Note: the PDK is modified. The flow below ran on ASAP7 with modified .lib files, in which the cells' delays, pin capacitances and power were randomly rescaled. The results are therefore not those of the original ASAP7. The other PDK files (.lef, .gds, wire RC) are unchanged.

$ cat src/rtl/quad_pkg.sv
`default_nettype none
// ============================================================================
// Package : quad_pkg
// Brief   : Shared phase/state types and Gray-order helper for quad_decoder.
// Rev     : 1.0  initial release
// ============================================================================
package quad_pkg;

    typedef logic [1:0] phase_t;

    typedef enum logic {
        INIT  = 1'b0,
        TRACK = 1'b1
    } state_t;

    localparam phase_t PH_00 = 2'b00;
    localparam phase_t PH_01 = 2'b01;
    localparam phase_t PH_11 = 2'b11;
    localparam phase_t PH_10 = 2'b10;

    // Successor of a phase in the up sequence 00 -> 01 -> 11 -> 10 -> 00.
    function automatic phase_t next_up(input phase_t ph);
        phase_t nxt;
        case (ph)
            PH_00:   nxt = PH_01;
            PH_01:   nxt = PH_11;
            PH_11:   nxt = PH_10;
            default: nxt = PH_00;
        endcase
        return nxt;
    endfunction

endpackage : quad_pkg
`default_nettype wire

$ cat src/rtl/quad_glitch_filter.sv
`default_nettype none
// ============================================================================
// Module  : quad_glitch_filter
// Brief   : Two-flop synchroniser plus persistence filter for one encoder phase.
// Rev     : 1.0  initial release
// ============================================================================
module quad_glitch_filter #(
    parameter int FILTER_LEN = 3
) (
    input  logic clk,
    input  logic reset,
    input  logic d_async,
    output logic q_filt,
    output logic q_valid
);

    localparam logic [3:0] LEN_M1 = 4'(FILTER_LEN - 1);

    logic       sync1;
    logic       sync2;
    logic [1:0] primed;
    logic [3:0] diff_cnt;
    logic [3:0] hold_cnt;

    // primed[1] marks sync2 as holding a genuine sample rather than its reset value.
    always_ff @(posedge clk) begin
        if (reset) begin
            sync1    <= 1'b0;
            sync2    <= 1'b0;
            primed   <= 2'b00;
            diff_cnt <= 4'd0;
            hold_cnt <= 4'd0;
            q_filt   <= 1'b0;
            q_valid  <= 1'b0;
        end else begin
            sync1  <= d_async;
            sync2  <= sync1;
            primed <= {primed[0], 1'b1};
            if (primed[1]) begin
                if (sync2 != q_filt) begin
                    hold_cnt <= 4'd0;
                    if (diff_cnt == LEN_M1) begin
                        q_filt   <= sync2;
                        diff_cnt <= 4'd0;
                        q_valid  <= 1'b1;
                    end else begin
                        diff_cnt <= diff_cnt + 4'd1;
                    end
                end else begin
                    diff_cnt <= 4'd0;
                    // A level that already matches the accepted one still has to
                    // persist for the full window before the channel counts as stable.
                    if (hold_cnt == LEN_M1) begin
                        q_valid <= 1'b1;
                    end else begin
                        hold_cnt <= hold_cnt + 4'd1;
                    end
                end
            end
        end
    end

endmodule : quad_glitch_filter
`default_nettype wire

$ cat src/rtl/quad_decoder.sv
`default_nettype none
// ============================================================================
// Module  : quad_decoder
// Brief   : Quadrature decoder producing step/dir pulses, wrapping position and
//           a sticky illegal-transition flag.
// Rev     : 1.0  initial release
// ============================================================================
module quad_decoder
    import quad_pkg::*;
#(
    parameter int FILTER_LEN = 3,
    parameter int WIDTH      = 8
) (
    input  logic             clk,
    input  logic             reset,
    input  logic             a_in,
    input  logic             b_in,
    input  logic             clr_err,
    output logic             step,
    output logic             dir,
    output logic [WIDTH-1:0] position,
    output logic             err
);

    localparam logic [WIDTH-1:0] POS_ONE = WIDTH'(1);

    logic   a_filt;
    logic   b_filt;
    logic   a_valid;
    logic   b_valid;
    phase_t phase;
    phase_t ref_phase;
    state_t state;

    quad_glitch_filter #(
        .FILTER_LEN (FILTER_LEN)
    ) u_filt_a (
        .clk     (clk),
        .reset   (reset),
        .d_async (a_in),
        .q_filt  (a_filt),
        .q_valid (a_valid)
    );

    quad_glitch_filter #(
        .FILTER_LEN (FILTER_LEN)
    ) u_filt_b (
        .clk     (clk),
        .reset   (reset),
        .d_async (b_in),
        .q_filt  (b_filt),
        .q_valid (b_valid)
    );

    assign phase = {a_filt, b_filt};

    always_ff @(posedge clk) begin
        if (reset) begin
            state     <= INIT;
            ref_phase <= PH_00;
            step      <= 1'b0;
            dir       <= 1'b1;
            position  <= '0;
            err       <= 1'b0;
        end else begin
            step <= 1'b0;
            if (clr_err) begin
                err <= 1'b0;
            end
            case (state)
                INIT: begin
                    if (a_valid && b_valid) begin
                        ref_phase <= phase;
                        state     <= TRACK;
                    end
                end
                TRACK: begin
                    if (phase != ref_phase) begin
                        ref_phase <= phase;
                        if (phase == next_up(ref_phase)) begin
                            step     <= 1'b1;
                            dir      <= 1'b1;
                            position <= position + POS_ONE;
                        end else if (ref_phase == next_up(phase)) begin
                            step     <= 1'b1;
                            dir      <= 1'b0;
                            position <= position - POS_ONE;
                        end else begin
                            // Both bits moved together; placed after clr_err so set wins.
                            err <= 1'b1;
                        end
                    end
                end
                default: state <= INIT;
            endcase
        end
    end

endmodule : quad_decoder
`default_nettype wire

$ cat config.mk
export PLATFORM = asap7
export DESIGN_NAME = quad_decoder
export DESIGN_NICKNAME = d
export VERILOG_FILES = /design/src/rtl/quad_pkg.sv /design/src/rtl/quad_glitch_filter.sv /design/src/rtl/quad_decoder.sv
export SDC_FILE = /design/constraint.sdc
export NUM_CORES = 1
export LEC_CHECK = 0
export ABC_AREA = 1
export BUFFER_PORTS_ARGS = -buffer_cell BUFx2_ASAP7_75t_R
export CAP_MARGIN = 20
export CORE_UTILIZATION = 30
export CORNER = TC
export DETAILED_ROUTE_END_ITERATION = 10
export PLACE_DENSITY_LB_ADDON = 0.2
export SETUP_SLACK_MARGIN = 5.0
export SLEW_MARGIN = 0
export SYNTH_ARGS = -nofsm -noshare
export SYNTH_HDL_FRONTEND = slang
export SYNTH_HIERARCHICAL = 1
export SYNTH_MINIMUM_KEEP_SIZE = 0
export SYNTH_SLANG_ARGS = --single-unit
export TC_NLDM_LIB_FILES = /design/modified/asap7sc7p5t_AO_RVT_TT_nldm_211120.lib /design/modified/asap7sc7p5t_INVBUF_RVT_TT_nldm_220122.lib /design/modified/asap7sc7p5t_OA_RVT_TT_nldm_211120.lib /design/modified/asap7sc7p5t_SIMPLE_RVT_TT_nldm_211120.lib /design/modified/asap7sc7p5t_SEQ_RVT_TT_nldm_220123.lib
$ cat constraint.sdc
# times in ps, capacitances in fF
create_clock -name clk -period 420 [get_ports clk]
set_input_delay 84 -clock clk [delete_from_list [all_inputs] [get_ports clk]]
set_output_delay 84 -clock clk [all_outputs]
set_load 5 [all_outputs]
$ cat asap7_excerpts/config.mk
# From asap7/config.mk (excerpt)
# The design's config.mk overrides what is set with ?=.
export DONT_USE_CELLS          = *x1p*_ASAP7* *xp*_ASAP7*
export DONT_USE_CELLS          += SDF* ICG*
export MIN_ROUTING_LAYER       ?= M2
export MIN_CLK_ROUTING_LAYER   ?= M4
export MAX_ROUTING_LAYER       ?= M7
$ cat asap7_excerpts/tech.lef
# From asap7/lef/asap7_tech_1x_201209.lef (excerpt)
LAYER M2
  TYPE ROUTING ;
  DIRECTION HORIZONTAL ;
  WIDTH 0.018 ;
  PITCH 0.045 0.036 ;
END M2
LAYER M3
  TYPE ROUTING ;
  DIRECTION VERTICAL ;
  PITCH 0.036 ;
  WIDTH 0.018 ;
END M3
LAYER M4
  TYPE ROUTING ;
  DIRECTION HORIZONTAL ;
  PITCH 0.048 ;
  WIDTH 0.024 ;
END M4
LAYER M5
  TYPE ROUTING ;
  DIRECTION VERTICAL ;
  PITCH 0.048 ;
  WIDTH 0.024 ;
END M5
LAYER M6
  TYPE ROUTING ;
  DIRECTION HORIZONTAL ;
  PITCH 0.064 ;
  WIDTH 0.032 ;
END M6
LAYER M7
  TYPE ROUTING ;
  DIRECTION VERTICAL ;
  PITCH 0.064 ;
  WIDTH 0.032 ;
  TYPE ROUTING ;
  DIRECTION VERTICAL ;
END M7
# From asap7/lef/asap7sc7p5t_28_R_1x_220121a.lef (excerpt)
SITE asap7sc7p5t
  CLASS CORE ;
  SIZE 0.054 BY 0.270 ;
END asap7sc7p5t
$ cat asap7_excerpts/setRC.tcl
# From asap7/setRC.tcl (excerpt)
# kohm/um and fF/um, for estimates until the routed wires are extracted.
set_layer_rc -layer M2 -resistance 4.62311E-02 -capacitance 1.84542E-01
set_layer_rc -layer M3 -resistance 3.63251E-02 -capacitance 1.53955E-01
set_layer_rc -layer M4 -resistance 2.03083E-02 -capacitance 1.89434E-01
set_layer_rc -layer M5 -resistance 1.93005E-02 -capacitance 1.71593E-01
set_layer_rc -layer M6 -resistance 1.18619E-02 -capacitance 1.76146E-01
set_layer_rc -layer M7 -resistance 1.25311E-02 -capacitance 1.47030E-01
set_wire_rc -signal -resistance 3.23151E-02 -capacitance 1.73323E-01
set_wire_rc -clock -resistance 5.13971E-02 -capacitance 1.44549E-01
$ cat asap7_excerpts/modified/cells.lib
/* Modified .lib (not the original ASAP7 values) */
/* An excerpt, not the whole library; the values are the modified ones that the flow read. Cells:
   for some kinds of gate, the type with the most instances after synthesis (run 1). It also covers
   part of the worst setup path after layout (run 1). Delay tables are given for some arcs of that
   path, cut to the rows and columns near its slews and loads. Of an arc's conditions, only those
   that set its delay on the path are kept. The other tables are samples, cut to their first index
   points. All files have the units and conditions of the first. Everything else is left out. */
/* /design/modified/asap7sc7p5t_AO_RVT_TT_nldm_211120.lib (modified) */
library (asap7sc7p5t_AO_RVT_TT_nldm_211120) {
  delay_model : table_lookup;
  capacitive_load_unit (1,ff);
  leakage_power_unit : "1pW";
  time_unit : "1ps";
  voltage_unit : "1V";
  nom_voltage : 0.7;
  lu_table_template (delay_template_7x7_x1) {
    variable_1 : input_net_transition;
    variable_2 : total_output_net_capacitance;
  }
  cell (AOI21x1_ASAP7_75t_R) {
    area : 0.11664;
    leakage_power () {
      value : 224.717;
    }
    pin (Y) {
      direction : output;
      function : "(!A1 * !B) + (!A2 * !B)";
      max_capacitance : 23.04;
      timing () {
        related_pin : "A2";
        timing_sense : negative_unate;
        timing_type : combinational;
        cell_rise (delay_template_7x7_x1) {
          index_1 ("5, 10, 20");
          index_2 ("0.36, 0.72");
          values ( \
            "9.87422, 11.4838", \
            "11.4296, 13.0197", \
            "13.9654, 15.8103" \
          );
        }
      }
    }
    pin (A1) {
      direction : input;
      capacitance : 0.901141;
    }
    pin (A2) {
      direction : input;
      capacitance : 0.780264;
    }
    pin (B) {
      direction : input;
      capacitance : 0.91884;
    }
  }
}
/* /design/modified/asap7sc7p5t_INVBUF_RVT_TT_nldm_220122.lib (modified) */
library (asap7sc7p5t_INVBUF_RVT_TT_nldm_211120) {
  lu_table_template (delay_template_7x7_x1) {
    variable_1 : input_net_transition;
    variable_2 : total_output_net_capacitance;
  }
  cell (BUFx6f_ASAP7_75t_R) {
    area : 0.1458;
    leakage_power () {
      value : 986.346;
    }
    pin (Y) {
      direction : output;
      function : "A";
      max_capacitance : 184.32;
      timing () {
        related_pin : "A";
        timing_sense : positive_unate;
        timing_type : combinational;
        cell_rise (delay_template_7x7_x1) {
          index_1 ("5, 10, 20");
          index_2 ("2.88, 5.76, 11.52");
          values ( \
            "13.8076, 16.0838, 20.0811", \
            "15.4347, 17.7062, 21.7093", \
            "18.542, 20.8043, 24.7907" \
          );
        }
      }
    }
    pin (A) {
      direction : input;
      capacitance : 1.3833;
    }
  }
  cell (INVx1_ASAP7_75t_R) {
    area : 0.04374;
    leakage_power () {
      value : 125.851;
    }
    pin (Y) {
      direction : output;
      function : "!A";
      max_capacitance : 46.08;
      timing () {
        related_pin : "A";
        timing_sense : negative_unate;
        timing_type : combinational;
        cell_fall (delay_template_7x7_x1) {
          index_1 ("20, 40, 80, 160");
          index_2 ("1.44, 2.88, 5.76");
          values ( \
            "11.1007, 15.2734, 22.9885", \
            "14.7928, 20.4041, 29.0907", \
            "19.6859, 27.5532, 39.1283", \
            "25.9283, 36.8234, 52.8945" \
          );
        }
      }
    }
    pin (A) {
      direction : input;
      capacitance : 0.650924;
    }
  }
}
/* /design/modified/asap7sc7p5t_OA_RVT_TT_nldm_211120.lib (modified) */
library (asap7sc7p5t_OA_RVT_TT_nldm_211120) {
  lu_table_template (delay_template_7x7_x1) {
    variable_1 : input_net_transition;
    variable_2 : total_output_net_capacitance;
  }
  cell (OA21x2_ASAP7_75t_R) {
    area : 0.10206;
    leakage_power () {
      value : 489.01;
    }
    pin (Y) {
      direction : output;
      function : "(A1 * B) + (A2 * B)";
      max_capacitance : 92.16;
      timing () {
        related_pin : "A1";
        timing_sense : positive_unate;
        timing_type : combinational;
        cell_rise (delay_template_7x7_x1) {
          index_1 ("5, 10");
          index_2 ("1.44, 2.88, 5.76");
          values ( \
            "21.6659, 25.4541, 32.029", \
            "23.2281, 27.0137, 33.5805" \
          );
        }
      }
    }
    pin (A1) {
      direction : input;
      capacitance : 0.654527;
    }
    pin (A2) {
      direction : input;
      capacitance : 0.690171;
    }
    pin (B) {
      direction : input;
      capacitance : 0.675732;
    }
  }
}
/* /design/modified/asap7sc7p5t_SIMPLE_RVT_TT_nldm_211120.lib (modified) */
library (asap7sc7p5t_SIMPLE_RVT_TT_nldm_211120) {
  lu_table_template (delay_template_7x7_x1) {
    variable_1 : input_net_transition;
    variable_2 : total_output_net_capacitance;
  }
  power_lut_template (power_template_7x7_x1) {
    variable_1 : input_transition_time;
    variable_2 : total_output_net_capacitance;
  }
  cell (AND2x2_ASAP7_75t_R) {
    area : 0.08748;
    leakage_power () {
      value : 360.984;
    }
    pin (Y) {
      direction : output;
      function : "(A * B)";
      max_capacitance : 92.16;
      timing () {
        related_pin : "A";
        timing_sense : positive_unate;
        timing_type : combinational;
        cell_rise (delay_template_7x7_x1) {
          index_1 ("5, 10");
          index_2 ("1.44, 2.88");
          values ( \
            "22.3686, 26.4934", \
            "23.763, 27.8753" \
          );
        }
      }
    }
    pin (A) {
      direction : input;
      capacitance : 0.396327;
    }
    pin (B) {
      direction : input;
      capacitance : 0.431584;
    }
  }
  cell (FAx1_ASAP7_75t_R) {
    area : 0.20412;
    leakage_power () {
      value : 339.502;
    }
    pin (CON) {
      direction : output;
      function : "(!A * !B) + (!A * !CI) + (!B * !CI)";
      max_capacitance : 46.08;
      timing () {
        related_pin : "CI";
        timing_sense : negative_unate;
        timing_type : combinational;
        when : "(!A * B)";
        cell_rise (delay_template_7x7_x1) {
          index_1 ("10, 20, 40");
          index_2 ("0.72, 1.44, 2.88");
          values ( \
            "21.8788, 28.2066, 40.6658", \
            "25.1684, 31.5913, 44.0335", \
            "32.1361, 38.7865, 51.2346" \
          );
        }
      }
    }
    pin (SN) {
      direction : output;
      function : "(A * B * !CI) + (A * !B * CI) + (!A * B * CI) + (!A * !B * !CI)";
      max_capacitance : 46.08;
    }
    pin (A) {
      direction : input;
      capacitance : 2.00966;
    }
    pin (B) {
      direction : input;
      capacitance : 2.19638;
    }
    pin (CI) {
      direction : input;
      capacitance : 1.64391;
    }
  }
  cell (NAND2x1_ASAP7_75t_R) {
    area : 0.08748;
    leakage_power () {
      value : 152.363;
    }
    pin (Y) {
      direction : output;
      function : "(!A) + (!B)";
      max_capacitance : 46.08;
      timing () {
        related_pin : "A";
        timing_sense : negative_unate;
        timing_type : combinational;
        cell_rise (delay_template_7x7_x1) {
          index_1 ("5, 10, 20");
          index_2 ("0.72, 1.44");
          values ( \
            "9.44316, 12.1406", \
            "11.0042, 13.7901", \
            "14.3331, 17.0666" \
          );
        }
      }
    }
    pin (A) {
      direction : input;
      capacitance : 0.910968;
    }
    pin (B) {
      direction : input;
      capacitance : 0.911105;
    }
  }
  cell (NOR2x1_ASAP7_75t_R) {
    area : 0.08748;
    leakage_power () {
      value : 213.363;
    }
    pin (Y) {
      direction : output;
      function : "(!A * !B)";
      max_capacitance : 46.08;
      timing () {
        related_pin : "B";
        timing_sense : negative_unate;
        timing_type : combinational;
        cell_rise (delay_template_7x7_x1) {
          index_1 ("5, 10, 20, 40");
          index_2 ("1.44, 2.88");
          values ( \
            "9.04195, 13.6628", \
            "10.3108, 14.8816", \
            "12.8184, 17.5146", \
            "16.5353, 22.5671" \
          );
        }
      }
      internal_power () {
        related_pin : "B";
        rise_power (power_template_7x7_x1) {
          index_1 ("5, 10");
          index_2 ("0.72, 1.44");
          values ( \
            "0.209835, 0.213947", \
            "0.203182, 0.20951" \
          );
        }
      }
    }
    pin (A) {
      direction : input;
      capacitance : 1.17159;
    }
    pin (B) {
      direction : input;
      capacitance : 1.1901;
    }
  }
  cell (OR3x1_ASAP7_75t_R) {
    area : 0.08748;
    leakage_power () {
      value : 140.277;
    }
    pin (Y) {
      direction : output;
      function : "(A) + (B) + (C)";
      max_capacitance : 46.08;
      timing () {
        related_pin : "A";
        timing_sense : positive_unate;
        timing_type : combinational;
        cell_rise (delay_template_7x7_x1) {
          index_1 ("5, 10, 20");
          index_2 ("0.72, 1.44");
          values ( \
            "12.1073, 14.8921", \
            "13.6322, 16.4118", \
            "16.2484, 19.0347" \
          );
        }
      }
    }
    pin (A) {
      direction : input;
      capacitance : 0.544188;
    }
    pin (B) {
      direction : input;
      capacitance : 0.508817;
    }
    pin (C) {
      direction : input;
      capacitance : 0.50908;
    }
  }
  cell (XOR2x2_ASAP7_75t_R) {
    area : 0.16038;
    leakage_power () {
      value : 435.517;
    }
    pin (Y) {
      direction : output;
      function : "(A * !B) + (!A * B)";
      max_capacitance : 92.16;
      timing () {
        related_pin : "A";
        timing_sense : negative_unate;
        timing_type : combinational;
        when : "B";
        cell_fall (delay_template_7x7_x1) {
          index_1 ("10, 20");
          index_2 ("1.44, 2.88");
          values ( \
            "21.9016, 24.2757", \
            "24.0927, 26.4569" \
          );
        }
      }
      internal_power () {
        related_pin : "B";
        when : "!A";
        rise_power (power_template_7x7_x1) {
          index_1 ("5, 10");
          index_2 ("1.44, 2.88");
          values ( \
            "0.23569, 0.243061", \
            "0.232355, 0.240132" \
          );
        }
      }
    }
    pin (A) {
      direction : input;
      capacitance : 0.810337;
    }
    pin (B) {
      direction : input;
      capacitance : 0.855387;
    }
  }
}
/* /design/modified/asap7sc7p5t_SEQ_RVT_TT_nldm_220123.lib (modified) */
library (asap7sc7p5t_SEQ_RVT_TT_nldm_220123) {
  lu_table_template (delay_template_7x7) {
    variable_1 : input_net_transition;
    variable_2 : total_output_net_capacitance;
  }
  power_lut_template (passive_power_template_7x1) {
    variable_1 : input_transition_time;
  }
  cell (DFFHQNx1_ASAP7_75t_R) {
    area : 0.2916;
    leakage_power () {
      value : 362.984;
    }
    pin (QN) {
      direction : output;
      function : "IQN";
      max_capacitance : 46.08;
      timing () {
        related_pin : "CLK";
        timing_sense : non_unate;
        timing_type : rising_edge;
        cell_rise (delay_template_7x7) {
          index_1 ("20, 40");
          index_2 ("1.44, 2.88, 5.76");
          values ( \
            "49.9395, 56.9242, 68.6343", \
            "54.6941, 61.6839, 73.3902" \
          );
        }
      }
    }
    pin (CLK) {
      direction : input;
      capacitance : 0.493725;
      internal_power () {
        when : "(!D * !QN)";
        fall_power (passive_power_template_7x1) {
          index_1 ("5, 10, 20");
          values ( \
            "0.70582, 0.701598, 0.694342" \
          );
        }
      }
    }
    pin (D) {
      direction : input;
      capacitance : 0.581175;
    }
    ff (IQN,IQNN) {
      clocked_on : "CLK";
      next_state : "!D";
    }
  }
}
(results with the modified .lib)
== Use of the excerpt's cells after synthesis (run 1) ==
{| class="wikitable"
|+ Cells by type
! cell type !! count !! area of all instances (sq um)
|-
| DFFHQNx1 || 42 || 12.247
|-
| INVx1 || 33 || 1.443
|-
| NOR2x1 || 28 || 2.449
|-
| NAND2x1 || 24 || 2.100
|-
| AOI21x1 || 20 || 2.333
|-
| OA21x2 || 20 || 2.041
|-
| XOR2x2 || 16 || 2.566
|-
| OR3x1 || 6 || 0.525
|-
| AND2x2 || 5 || 0.437
|-
| BUFx6f || 2 || 0.292
|-
| FAx1 || 1 || 0.204
|-
| other types (18) || 58 || 6.663
|-
| all cells || 255 || 33.301
|}

== Slew, load and delay along the final worst setup path (run 1) ==
With extracted wires. A load is pins plus wire; the timer also models wire resistance, so a delay can differ from the table's value at that load.

* Path type: reg2reg
* Launch clock arrival: 52.3 ps

{| class="wikitable"
|+ Arc by arc
! cell type !! pins !! edge in and out !! input wire delay (ps) !! input slew (ps) !! output load (fF) !! cell delay (ps)
|-
| DFFHQNx1 || CLK -> QN || rise -> rise || 0.0 || 36.8 || 1.58 || 54.6
|-
| INVx1 || A -> Y || rise -> fall || 0.0 || 22.8 || 4.44 || 20.0
|-
| XOR2x1 || B -> Y || fall -> fall || 0.6 || 29.4 || 2.64 || 27.0
|-
| NAND2x2 || A -> Y || fall -> rise || 0.2 || 21.6 || 11.52 || 32.6
|-
| INVx1 || A -> Y || rise -> fall || 0.5 || 55.0 || 2.29 || 20.4
|-
| FAx1 || CI -> CON || fall -> rise || 0.1 || 23.7 || 1.92 || 37.0
|-
| NAND2x1 || A -> Y || rise -> fall || 0.1 || 61.9 || 1.24 || 16.0
|-
| NOR2x1 || B -> Y || fall -> rise || 0.1 || 16.1 || 2.23 || 14.3
|-
| NAND2x1 || B -> Y || rise -> fall || 0.2 || 20.8 || 0.91 || 10.1
|-
| NAND2x1 || A -> Y || fall -> rise || 0.1 || 11.3 || 0.88 || 12.0
|-
| XOR2x2 || A -> Y || rise -> fall || 0.1 || 13.5 || 0.88 || 21.7
|-
| AOI21x1 || A2 -> Y || fall -> rise || 0.1 || 7.8 || 0.66 || 12.0
|}

* Data arrival time: 332.2 ps
* Required time: 459.4 ps
* Slack: 127.2 ps

(results with the modified .lib)
==> results of run 1 <==
## cells by family after synthesis
kind of cell / synth area share, %
buffers and inverters: 7.75
XOR/XNOR: 12.3
AO/OA/AOI/OAI: 20.4
flip-flops: 36.8
adder cells (fa/ha/maj): 0.613
AND/OR/NAND/NOR: 22.1
## worst paths after layout
| check | slack (ps) | depth (start not counted) | startpoint | endpoint |
|---|---|---|---|---|
| min | 38 | 1 | u_filt_a/sync1 | u_filt_a/sync2 |
| max reg2reg | 127 | 11 | u_filt_a/q_filt | position[6] |
| max | 127 | 11 | u_filt_a/q_filt | position[6] |
| min reg2reg | 38 | 1 | u_filt_a/sync1 | u_filt_a/sync2 |
## layout by cell type (no fill, tap or decap), drive strengths merged
cell    count
FA          1
NOR3        3
OA21       20
XNOR2       4
BUF        23
AOI211      2
AOI21      20
XOR2       21
INV        39
AND2        5
AO21       17
AO32        1
OR3         6
OR2         4
OAI21       2
NOR2       28
OR4         2
OA211       2
AND3        4
NAND2      25
DFFHQN     42
NAND3       2
## metrics by stage
step	hold slack [ps]	std cells	power, mW	util [%]	setup slack (ps)
4_1_cts	38.9	349	0.256	34.1	124
3_3_place_gp	42.4	341	0.171	33.4	132
6_report	37.7	349	0.254	34.1	127
5_1_grt	40.7	349	0.260	34.1	111
3_5_place_dp	42.5	341	0.171	33.4	129
2_1_floorplan	42.1	255	0.170	-	145
## cell usage after synthesis, drive strengths merged
cell type,n,area share [%]
NAND2,25,6.7
INV,39,5.6
NOR2,28,7.4
XOR2,21,10
OA21,20,6.1
AOI211,2,1.1
AO21,17,4.5
OR3,6,1.6
AND3,4,1.1
BUF,5,2.2
OR4,2,0.61
XNOR2,4,2.0
FA,1,0.61
OAI21,2,0.70
AND2,5,1.3
AO32,1,0.35
NOR3,3,1.4
AOI21,20,7.0
OA211,2,0.70
OR2,4,1.1
NAND3,2,0.96
DFFHQN,42,37
## flip-flops by register name, indices dropped and copies added, names as in the netlist, 2 cells and up
| name | cells |
|---|---|
| u_filt_a/diff_cnt | 4 |
| ref_phase | 2 |
| position | 8 |
| u_filt_b/primed | 2 |
| u_filt_b/diff_cnt | 4 |
| u_filt_b/hold_cnt | 4 |
| u_filt_a/primed | 2 |
| u_filt_a/hold_cnt | 4 |
## worst register-to-register path: stages (launching register included)
cell,delay [ps]
DFFHQNx1,55
INVx1,20
XOR2x1,28
NAND2x2,33
INVx1,21
FAx1,37
NAND2x1,16
NOR2x1,14
NAND2x1,10
NAND2x1,12
XOR2x2,22
AOI21x1,12
## power breakdown
group	total [mW]	switching (mW)	internal (mW)
Sequential	0.150	0.00327	0.147
Clock	0.0895	0.0400	0.0495
Combinational	0.0142	0.00764	0.00649
## layout make-up
type | count | share of cell area [%]
Sequential cell | 42 | 33.4
Clock buffer | 8 | 2.22
Multi-Input combinational cell | 169 | 50.3
Inverter | 39 | 5.05
Tap cell | 76 | 6.04
Timing Repair Buffer | 15 | 2.98
## routing by layer
layer | vias up | global-route usage (%) | wire [um]
M7 | - | 0 | 0
M6 | 0 | 0 | 0
M5 | 0 | 1.13 | 10
M4 | 10 | 1.74 | 33
M3 | 52 | 7.46 | 214
M2 | 1077 | 9.94 | 230
M1 | 829 | - | -
==> reports/results.txt, run 1 <==
status = finished, final reports clean
# nets final = 278
Final Cycle Share = 69.7%
total I/O pin count = 16
fmax = 3420 MHz
Die Wd = 12.5 um
synthesized net count = 261
Hold Buf Count CTS = 0
Req. time, crit path = 459 ps
post-DR wirelength/cell = 1.40 um
Vias/cell = 5.64
die area = 157 um^2
Residual DRC = 0
Relative slew margins = 61.3%
post-route ant nets = 0
worst path cell trace = INVx1 > XOR2x1 > NAND2x2 > INVx1 > FAx1 > NAND2x1 > NOR2x1 > NAND2x1 > NAND2x1 > XOR2x2 > AOI21x1
worst skew pair latency = 52 ps
actual slew at the worst max-slew pin = 124 ps
post-synthesis sequential area ratio = 36.8%
synthesized netlist cell count = 255
die height = 12.5 um
n_diodes = 0
Power Dens Cells = 6910 mW/mm^2
mapped cell area = 33.3 um^2
H-tree lvl count = 2
CTS tree = built
slowest CP cell = DFFHQNx1
clock tree buffer depth = 2
multi-input logic area = 18.5 um^2
total congestion overflow = 0
fin crit period = 293 ps
share of cells above drive strength 1 = 28.9%
Area growth syn-to-layout = 10.2%
Yosys cell types = 29
crit path kind = reg -> reg
largest net degree at the start of global routing = 25
fill count = 508
MaxCap Viol Count = 0
Reg area = 12.2 um^2
syn_area_per_cell = 0.131 um^2
placer congestion estimate = 0.497
leakage power = 69.5 nW
Post-CTS Resized = 0
Starting Density = 31.0%
Pre-antenna DRT Iters = 3
clock skew = 4.41 ps
CP arrival = 332 ps
dpl hpwl = 357 um
fin area = 36.7 um^2
crit-path max cell delay = 55 ps
CP endpoint kind = flop
setup bufs post-CTS = 0
Post-Place Cell Area = 35.9 um^2
crit-path max FO = 12
element type at the critical path start = flop
type of the worst min-delay path = reg -> reg
final wirelength = 487 um
clock root buffer = BUFx2
Top delay family on crit path = simple AND/OR/NAND/NOR gates
Synth Register Bits = 42
total clock sinks = 42
yosys warns = 34
Final Hold Viols = 0
Final Setup Violations = 0
VDD IR max = 2.63 mV
WP buf/inv = 2
number of port buffers = 15
row count = 38
cell mode on critical path = NAND2x1
clock-pin slew of the registers on the worst-case setup and hold paths = 37 ps
Vias = 1,968
Final TNS setup = 0 ps
CTS buffer count = 5
final slew viol count = 0
Core ar. = 107 um^2
initial drt markers = 11
unrepaired setup endpoints after global routing = false
first-pass GRT wire length = 828 um
vias in the first global route = 1,858
global-route total usage across every layer = 4.12%
No activity file was read; power rests on OpenSTA's default activity.
==> run 2, diff against run 1 <==
==> constraint.sdc (replaced) <==
# times in ps, capacitances in fF
create_clock -name clk -period 290 [get_ports clk]
set_input_delay 58 -clock clk [delete_from_list [all_inputs] [get_ports clk]]
set_output_delay 58 -clock clk [all_outputs]
set_load 5 [all_outputs]
(results with the modified .lib)
==> run 2 against run 1 <==
Critical path depth stayed put. Sequential cell count stayed put. Utilization hardly changed. Via count is 1.3% lower. Cell count is 0.86% higher. Critical endpoint is now position[7]. Largest power group unchanged.
==> reports/results.txt, run 2 (synthesis gave the netlist of run 1 again) <==
share of power burned in registers = 65.8% (+6.7 points)
final slew viol count = 0 (unchanged)
fill count = 534 (+5.1%)
WP buf/inv = 2 (unchanged)
Final Hold Viols = 0 (unchanged)
Post-Place Cell Area = 36.2 um^2 (+0.98%)
most frequent cells in the layout = DFFHQNx1 (42), INVx1 (33), NOR2x1 (28)
post-route ant nets = 0 (unchanged)
Relative slew margins = 74.6% (+13 points)
dpl hpwl = 371 um (+4.0%)
total I/O pin count = 16 (unchanged)
setup bufs post-CTS = 0 (unchanged)
Vias/cell = 5.52 (-2.2%)
final wirelength = 497 um (+2.1%)
Final TNS setup = 0 ps (unchanged)
fin crit period = 271 ps (-21.4 ps)
crit-path max cell delay = 54 ps (about the same)
placer congestion estimate = 0.497 (about the same)
clock skew = 4.99 ps (+0.583 ps)
multi-input logic area = 18.5 um^2 (unchanged)
Hold Path Origin = b_in
Largest Register = position
Req. time, crit path = 329 ps (-130 ps)
total congestion overflow = 0 (unchanged)
clock share of power = 27.9% (-7.4 points)
post-DR wirelength/cell = 1.41 um (+1.2%)
clock root buffer = BUFx2
status = finished, final reports clean
Power Dens Cells = 8990 mW/mm^2 (+30%)
Starting Density = 31.0% (unchanged)
fmax = 3680 MHz (+7.9%)
H-tree lvl count = 2 (unchanged)
Design Power = 0.330 mW (+30%)
Pre-antenna DRT Iters = 4 (+1)
crit-path max FO = 11 (-1)
Switch Pwr = 0.0704 mW (+38%)
die height = 12.5 um (unchanged)
CTS tree = built
vias in the first global route = 1,911 (+2.9%)
type of the worst min-delay path = in -> reg
Finished Core Util = 34.2% (+0.041 points)
CTS buffer count = 5 (unchanged)
crit path kind = reg -> reg
unrepaired setup endpoints after global routing = false
largest net degree at the start of global routing = 14 (-44%)
Top delay family on crit path = XOR/XNOR gates
switch share = 21.3% (+1.3 points)
Residual DRC = 0 (unchanged)
reg-to-reg startpoint = u_filt_a/q_filt
max reg flops = 8 (unchanged)
Post-CTS Resized = 0 (unchanged)
Int Pwr = 0.260 mW (+28%)
commonest non-fill, non-tap cell in the layout = DFFHQNx1
MaxCap Viol Count = 0 (unchanged)
die area = 157 um^2 (unchanged)
CP arrival = 310 ps (-22 ps)
Hold WS = 24.8 ps (-12.8 ps)
leakage power = 70.1 nW (+0.81%)
Comb pwr share = 6.3% (+0.7 points)
clock-pin slew of the registers on the worst-case setup and hold paths = 34 ps (-3 ps)
CP startpoint = u_filt_a/q_filt
Final WS setup = 18.6 ps (-109 ps)
slowest CP cell = DFFHQNx1
Reg area = 12.2 um^2 (unchanged)
VDD IR max = 2.47 mV (-5.9%)
total clock sinks = 42 (unchanged)
Final Setup Violations = 0 (unchanged)
n_diodes = 0 (unchanged)
Hold Buf Count CTS = 0 (unchanged)
Area growth syn-to-layout = 10.3%
share of cells above drive strength 1 = 29.7% (+0.77 points)
worst skew pair latency = 52 ps (about the same)
worst path cell trace = INVx1 > XOR2x1 > NAND2x2 > BUFx3 > XOR2x2 > NOR2x1 > AOI21x1 > NAND2x1 > XOR2x1 > NAND2x1 > AOI21x1
first-pass GRT wire length = 854 um (+3.1%)
row count = 38 (unchanged)
pre-CTS WS = 20.9 ps (-108 ps)
initial drt markers = 31 (+20)
element type at the critical path start = flop
fin area = 36.7 um^2 (+0.12%)
Core ar. = 107 um^2 (unchanged)
# nets final = 282 (+1.4%)
number of port buffers = 15 (unchanged)
clock tree buffer depth = 2 (unchanged)
dpl cells = 345 (+1.2%)
Finished Layout Cells = 352 (+0.86%)
global-route total usage across every layer = 4.30% (+0.18 points)
Die Wd = 12.5 um (unchanged)
Vias = 1,942 (-1.3%)
CP endpoint kind = flop
Final Cycle Share = 93.6% (+24 points)
actual slew at the worst max-slew pin = 81.3 ps (-42.5 ps)
==> run 2: cell types whose count changed in the layout (fill, tap and decap cells not counted) <==
cell / before / now
BUFx8: 1 / 0
BUFx2: 21 / 22
BUFx10: 1 / 0
BUFx3: 0 / 4
==> run 2: worst paths after layout <==
check                       end  slack [ps]  depth (start not counted)
min              u_filt_b/sync1          25                          2
max                 position[7]          19                         11
max reg2reg         position[7]          19                         11
min reg2reg  u_filt_b/primed[1]          41                          1
==> run 2: power by group through the flow <==
| stage | clock network (mW) | logic (mW) | registers (mW) |
|---|---|---|---|
| after floorplan | 0 | 0.0208 | 0.225 |
| after global placement | 0 | 0.0212 | 0.227 |
| after detailed placement | 0 | 0.0212 | 0.227 |
| after CTS | 0.0950 | 0.0212 | 0.217 |
| after global routing | 0.100 | 0.0222 | 0.218 |
| final | 0.0920 | 0.0209 | 0.217 |
==> run 2: layer usage <==
| layer | GRT usage [%] | routed length (um) | up-vias |
|---|---|---|---|
| M1 | - | - | 839 |
| M2 | 9.98 | 226 | 1054 |
| M3 | 7.98 | 230 | 38 |
| M4 | 1.61 | 27 | 11 |
| M5 | 1.56 | 12 | 0 |
| M6 | 0 | 0 | 0 |
| M7 | 0 | 0 | - |
==> run 2: area by class of cell <==
cell class                      instances  area share (%)
Multi-Input combinational cell        169            50.3
Inverter                               39            5.04
Clock buffer                            7            1.39
Timing Repair Buffer                   19            3.93
Tap cell                               76            6.03
Sequential cell                        42            33.3
==> run 3, diff against run 2 <==
--- a/config.mk
+++ b/config.mk
@@ -11,8 +11,9 @@
 export CORE_UTILIZATION = 30
 export CORNER = TC
 export DETAILED_ROUTE_END_ITERATION = 10
+export MAX_ROUTING_LAYER = M5
 export PLACE_DENSITY_LB_ADDON = 0.2
-export SETUP_SLACK_MARGIN = 5.0
+export SETUP_SLACK_MARGIN = 50.0
 export SLEW_MARGIN = 0
 export SYNTH_ARGS = -nofsm -noshare
 export SYNTH_HDL_FRONTEND = slang
(results with the modified .lib)
==> run 3 against run 2 <==
Cell count up 3.4%. Hold slack lost 1.5 ps. Total power is 11% higher. Die area unchanged. Sequential power about the same. Clock-buffer cell count is 1 higher. Largest power group unchanged. Non-clock buffer count grew 11. Via count increased by 1.2%. Sequential cell count did not move. Critical endpoint unchanged. Fmax rose by 5.0%.
==> reports/results.txt, run 3 (synthesis gave the netlist of run 1 again) <==
die height = 12.5 um (unchanged)
reg-to-reg startpoint = u_filt_a/q_filt
Power Dens Cells = 9640 mW/mm^2 (+7.3%)
post-route ant nets = 0 (unchanged)
initial drt markers = 36 (+16%)
Worst R2R Path Depth = 11 (unchanged)
largest net degree at the start of global routing = 17 (+3)
clock-pin slew of the registers on the worst-case setup and hold paths = 39 ps (+5 ps)
n_diodes = 0 (unchanged)
CTS buffer count = 5 (unchanged)
most frequent cells in the layout = DFFHQNx1 (42), INVx1 (30), NOR2x1 (28)
clock root buffer = BUFx2
post-DR wirelength/cell = 1.35 um (-4.1%)
dpl cells = 344 (-0.29%)
max reg flops = 8 (unchanged)
global-route total usage across every layer = 5.35% (+1.1 points)
Vias/cell = 5.40 (-2.2%)
clock skew = 5.84 ps (+0.849 ps)
unrepaired setup endpoints after global routing = true
CP startpoint = u_filt_a/q_filt
share of cells above drive strength 1 = 33.7% (+4.0 points)
commonest non-fill, non-tap cell in the layout = DFFHQNx1
Finished Core Util = 35.5% (+1.3 points)
Final TNS setup = 0 ps (unchanged)
Req. time, crit path = 329 ps (about the same)
first-pass GRT wire length = 825 um (-3.4%)
placer congestion estimate = 0.522 (+5.1%)
Finished Layout Cells = 364 (+3.4%)
fill count = 493 (-7.7%)
Relative slew margins = 72.4% (-2.2 points)
Area growth syn-to-layout = 14.5%
R2R Path End = position[7]
VDD IR max = 3.27 mV (+32%)
final wirelength = 493 um (-0.80%)
crit-path max FO = 6 (-5)
# nets final = 293 (+3.9%)
Final Setup Violations = 0 (unchanged)
CP endpoint kind = flop
element type at the critical path start = flop
Int Pwr = 0.294 mW (+13%)
worst skew pair latency = 53 ps (about the same)
fmax = 3870 MHz (+5.0%)
status = finished, final reports clean
CTS tree = built
total clock sinks = 42 (unchanged)
Final Cycle Share = 89.1% (-4.5 points)
crit path kind = reg -> reg
actual slew at the worst max-slew pin = 88.2 ps (+6.91 ps)
Residual DRC = 0 (unchanged)
fin area = 38.1 um^2 (+3.8%)
Die Wd = 12.5 um (unchanged)
share of power burned in registers = 59.1% (-6.7 points)
Switch Pwr = 0.0732 mW (+4.0%)
total I/O pin count = 16 (unchanged)
die area = 157 um^2 (unchanged)
Starting Density = 31.0% (unchanged)
Pre-antenna DRT Iters = 3 (-1)
total congestion overflow = 0 (unchanged)
row count = 38 (unchanged)
final slew viol count = 0 (unchanged)
fin crit period = 258 ps (-13.0 ps)
Largest Register = position
clock share of power = 35.1% (+7.2 points)
flop-to-flop setup slack = 32 ps (+13 ps)
Vias = 1,965 (+1.2%)
MaxCap Viol Count = 0 (unchanged)
Final Hold Viols = 0 (unchanged)
clock tree buffer depth = 2 (unchanged)
critical path endpoint = position[7]
type of the worst min-delay path = in -> reg
Post-Place Cell Area = 36.2 um^2 (about the same)
switch share = 19.9% (-1.4 points)
leakage power = 77.7 nW (+11%)
Core ar. = 107 um^2 (unchanged)
CP arrival = 297 ps (-13 ps)
dpl hpwl = 367 um (-1.2%)
Comb pwr share = 5.8% (-0.5 points)
H-tree lvl count = 2 (unchanged)
number of port buffers = 15 (unchanged)
vias in the first global route = 1,910 (-0.052%)
==> run 3: layout make-up <==
cell class	instances	area (um^2)	area share, %
multi-input combinational	169	18.5	48.4
sequential	42	12.2	32.1
timing repair buffer	30	2.46	6.46
tap	76	2.22	5.81
inverter	39	1.92	5.05
clock buffer	8	0.816	2.14
==> run 3: stage by stage <==
stage	hold slack [ps]	worst slack, ps	power, mW
detailed placement	42.6	17.6	0.248
finish	23.3	31.5	0.368
global placement	42.5	20.5	0.248
CTS	21.0	27.8	0.373
floorplan	42.1	26.0	0.246
global route	19.5	20.9	0.376
==> run 3: per-layer routing <==
layer	global-route usage [%]	wire length, um
M5	1.16	7
M3	8.10	229
M7	-	0
M2	9.35	227
M6	-	0
M4	1.43	28
==> run 3: critical path, cell delays in order (launching register included) <==
cell      delay, ps
DFFHQNx1         58
INVx2            11
XOR2x1           23
NAND2x2          23
BUFx6f           24
XOR2x2           25
NOR2x1           13
AOI21x1          13
NAND2x1          13
XOR2x1           18
NAND2x1           8
AOI21x1          13
==> run 3: how the worst min path moves through the flow <==
| stage | from | end | slack [ps] | cells past startpoint |
|---|---|---|---|---|
| global placement | u_filt_b/primed[0] | u_filt_b/primed[1] | 42 | 1 |
| detailed placement | u_filt_b/primed[0] | u_filt_b/primed[1] | 43 | 1 |
| global route | b_in | u_filt_b/sync1 | 19 | 2 |
| CTS | b_in | u_filt_b/sync1 | 21 | 2 |
| finish | a_in | u_filt_a/sync1 | 23 | 2 |
| floorplan | u_filt_a/primed[0] | u_filt_a/primed[1] | 42 | 1 |
==> run 3: repair_timing <==
action / in CTS / in global routing
pin swaps: 8 / 2
resized for setup: 2 / 0
hold buffers: 0 / 0
endpoints found under the setup margin: 4 / 7
cloned: 0 / 0
setup buffers: 9 / 3
==> run 3: power groups by stage <==
| stage | Combinational [mW] | Sequential (mW) | Clock (mW) |
|---|---|---|---|
| after global routing | 0.0226 | 0.217 | 0.136 |
| after global placement | 0.0213 | 0.227 | 0 |
| after CTS | 0.0216 | 0.217 | 0.134 |
| after detailed placement | 0.0212 | 0.227 | 0 |
| final | 0.0214 | 0.217 | 0.129 |
| after floorplan | 0.0208 | 0.225 | 0 |
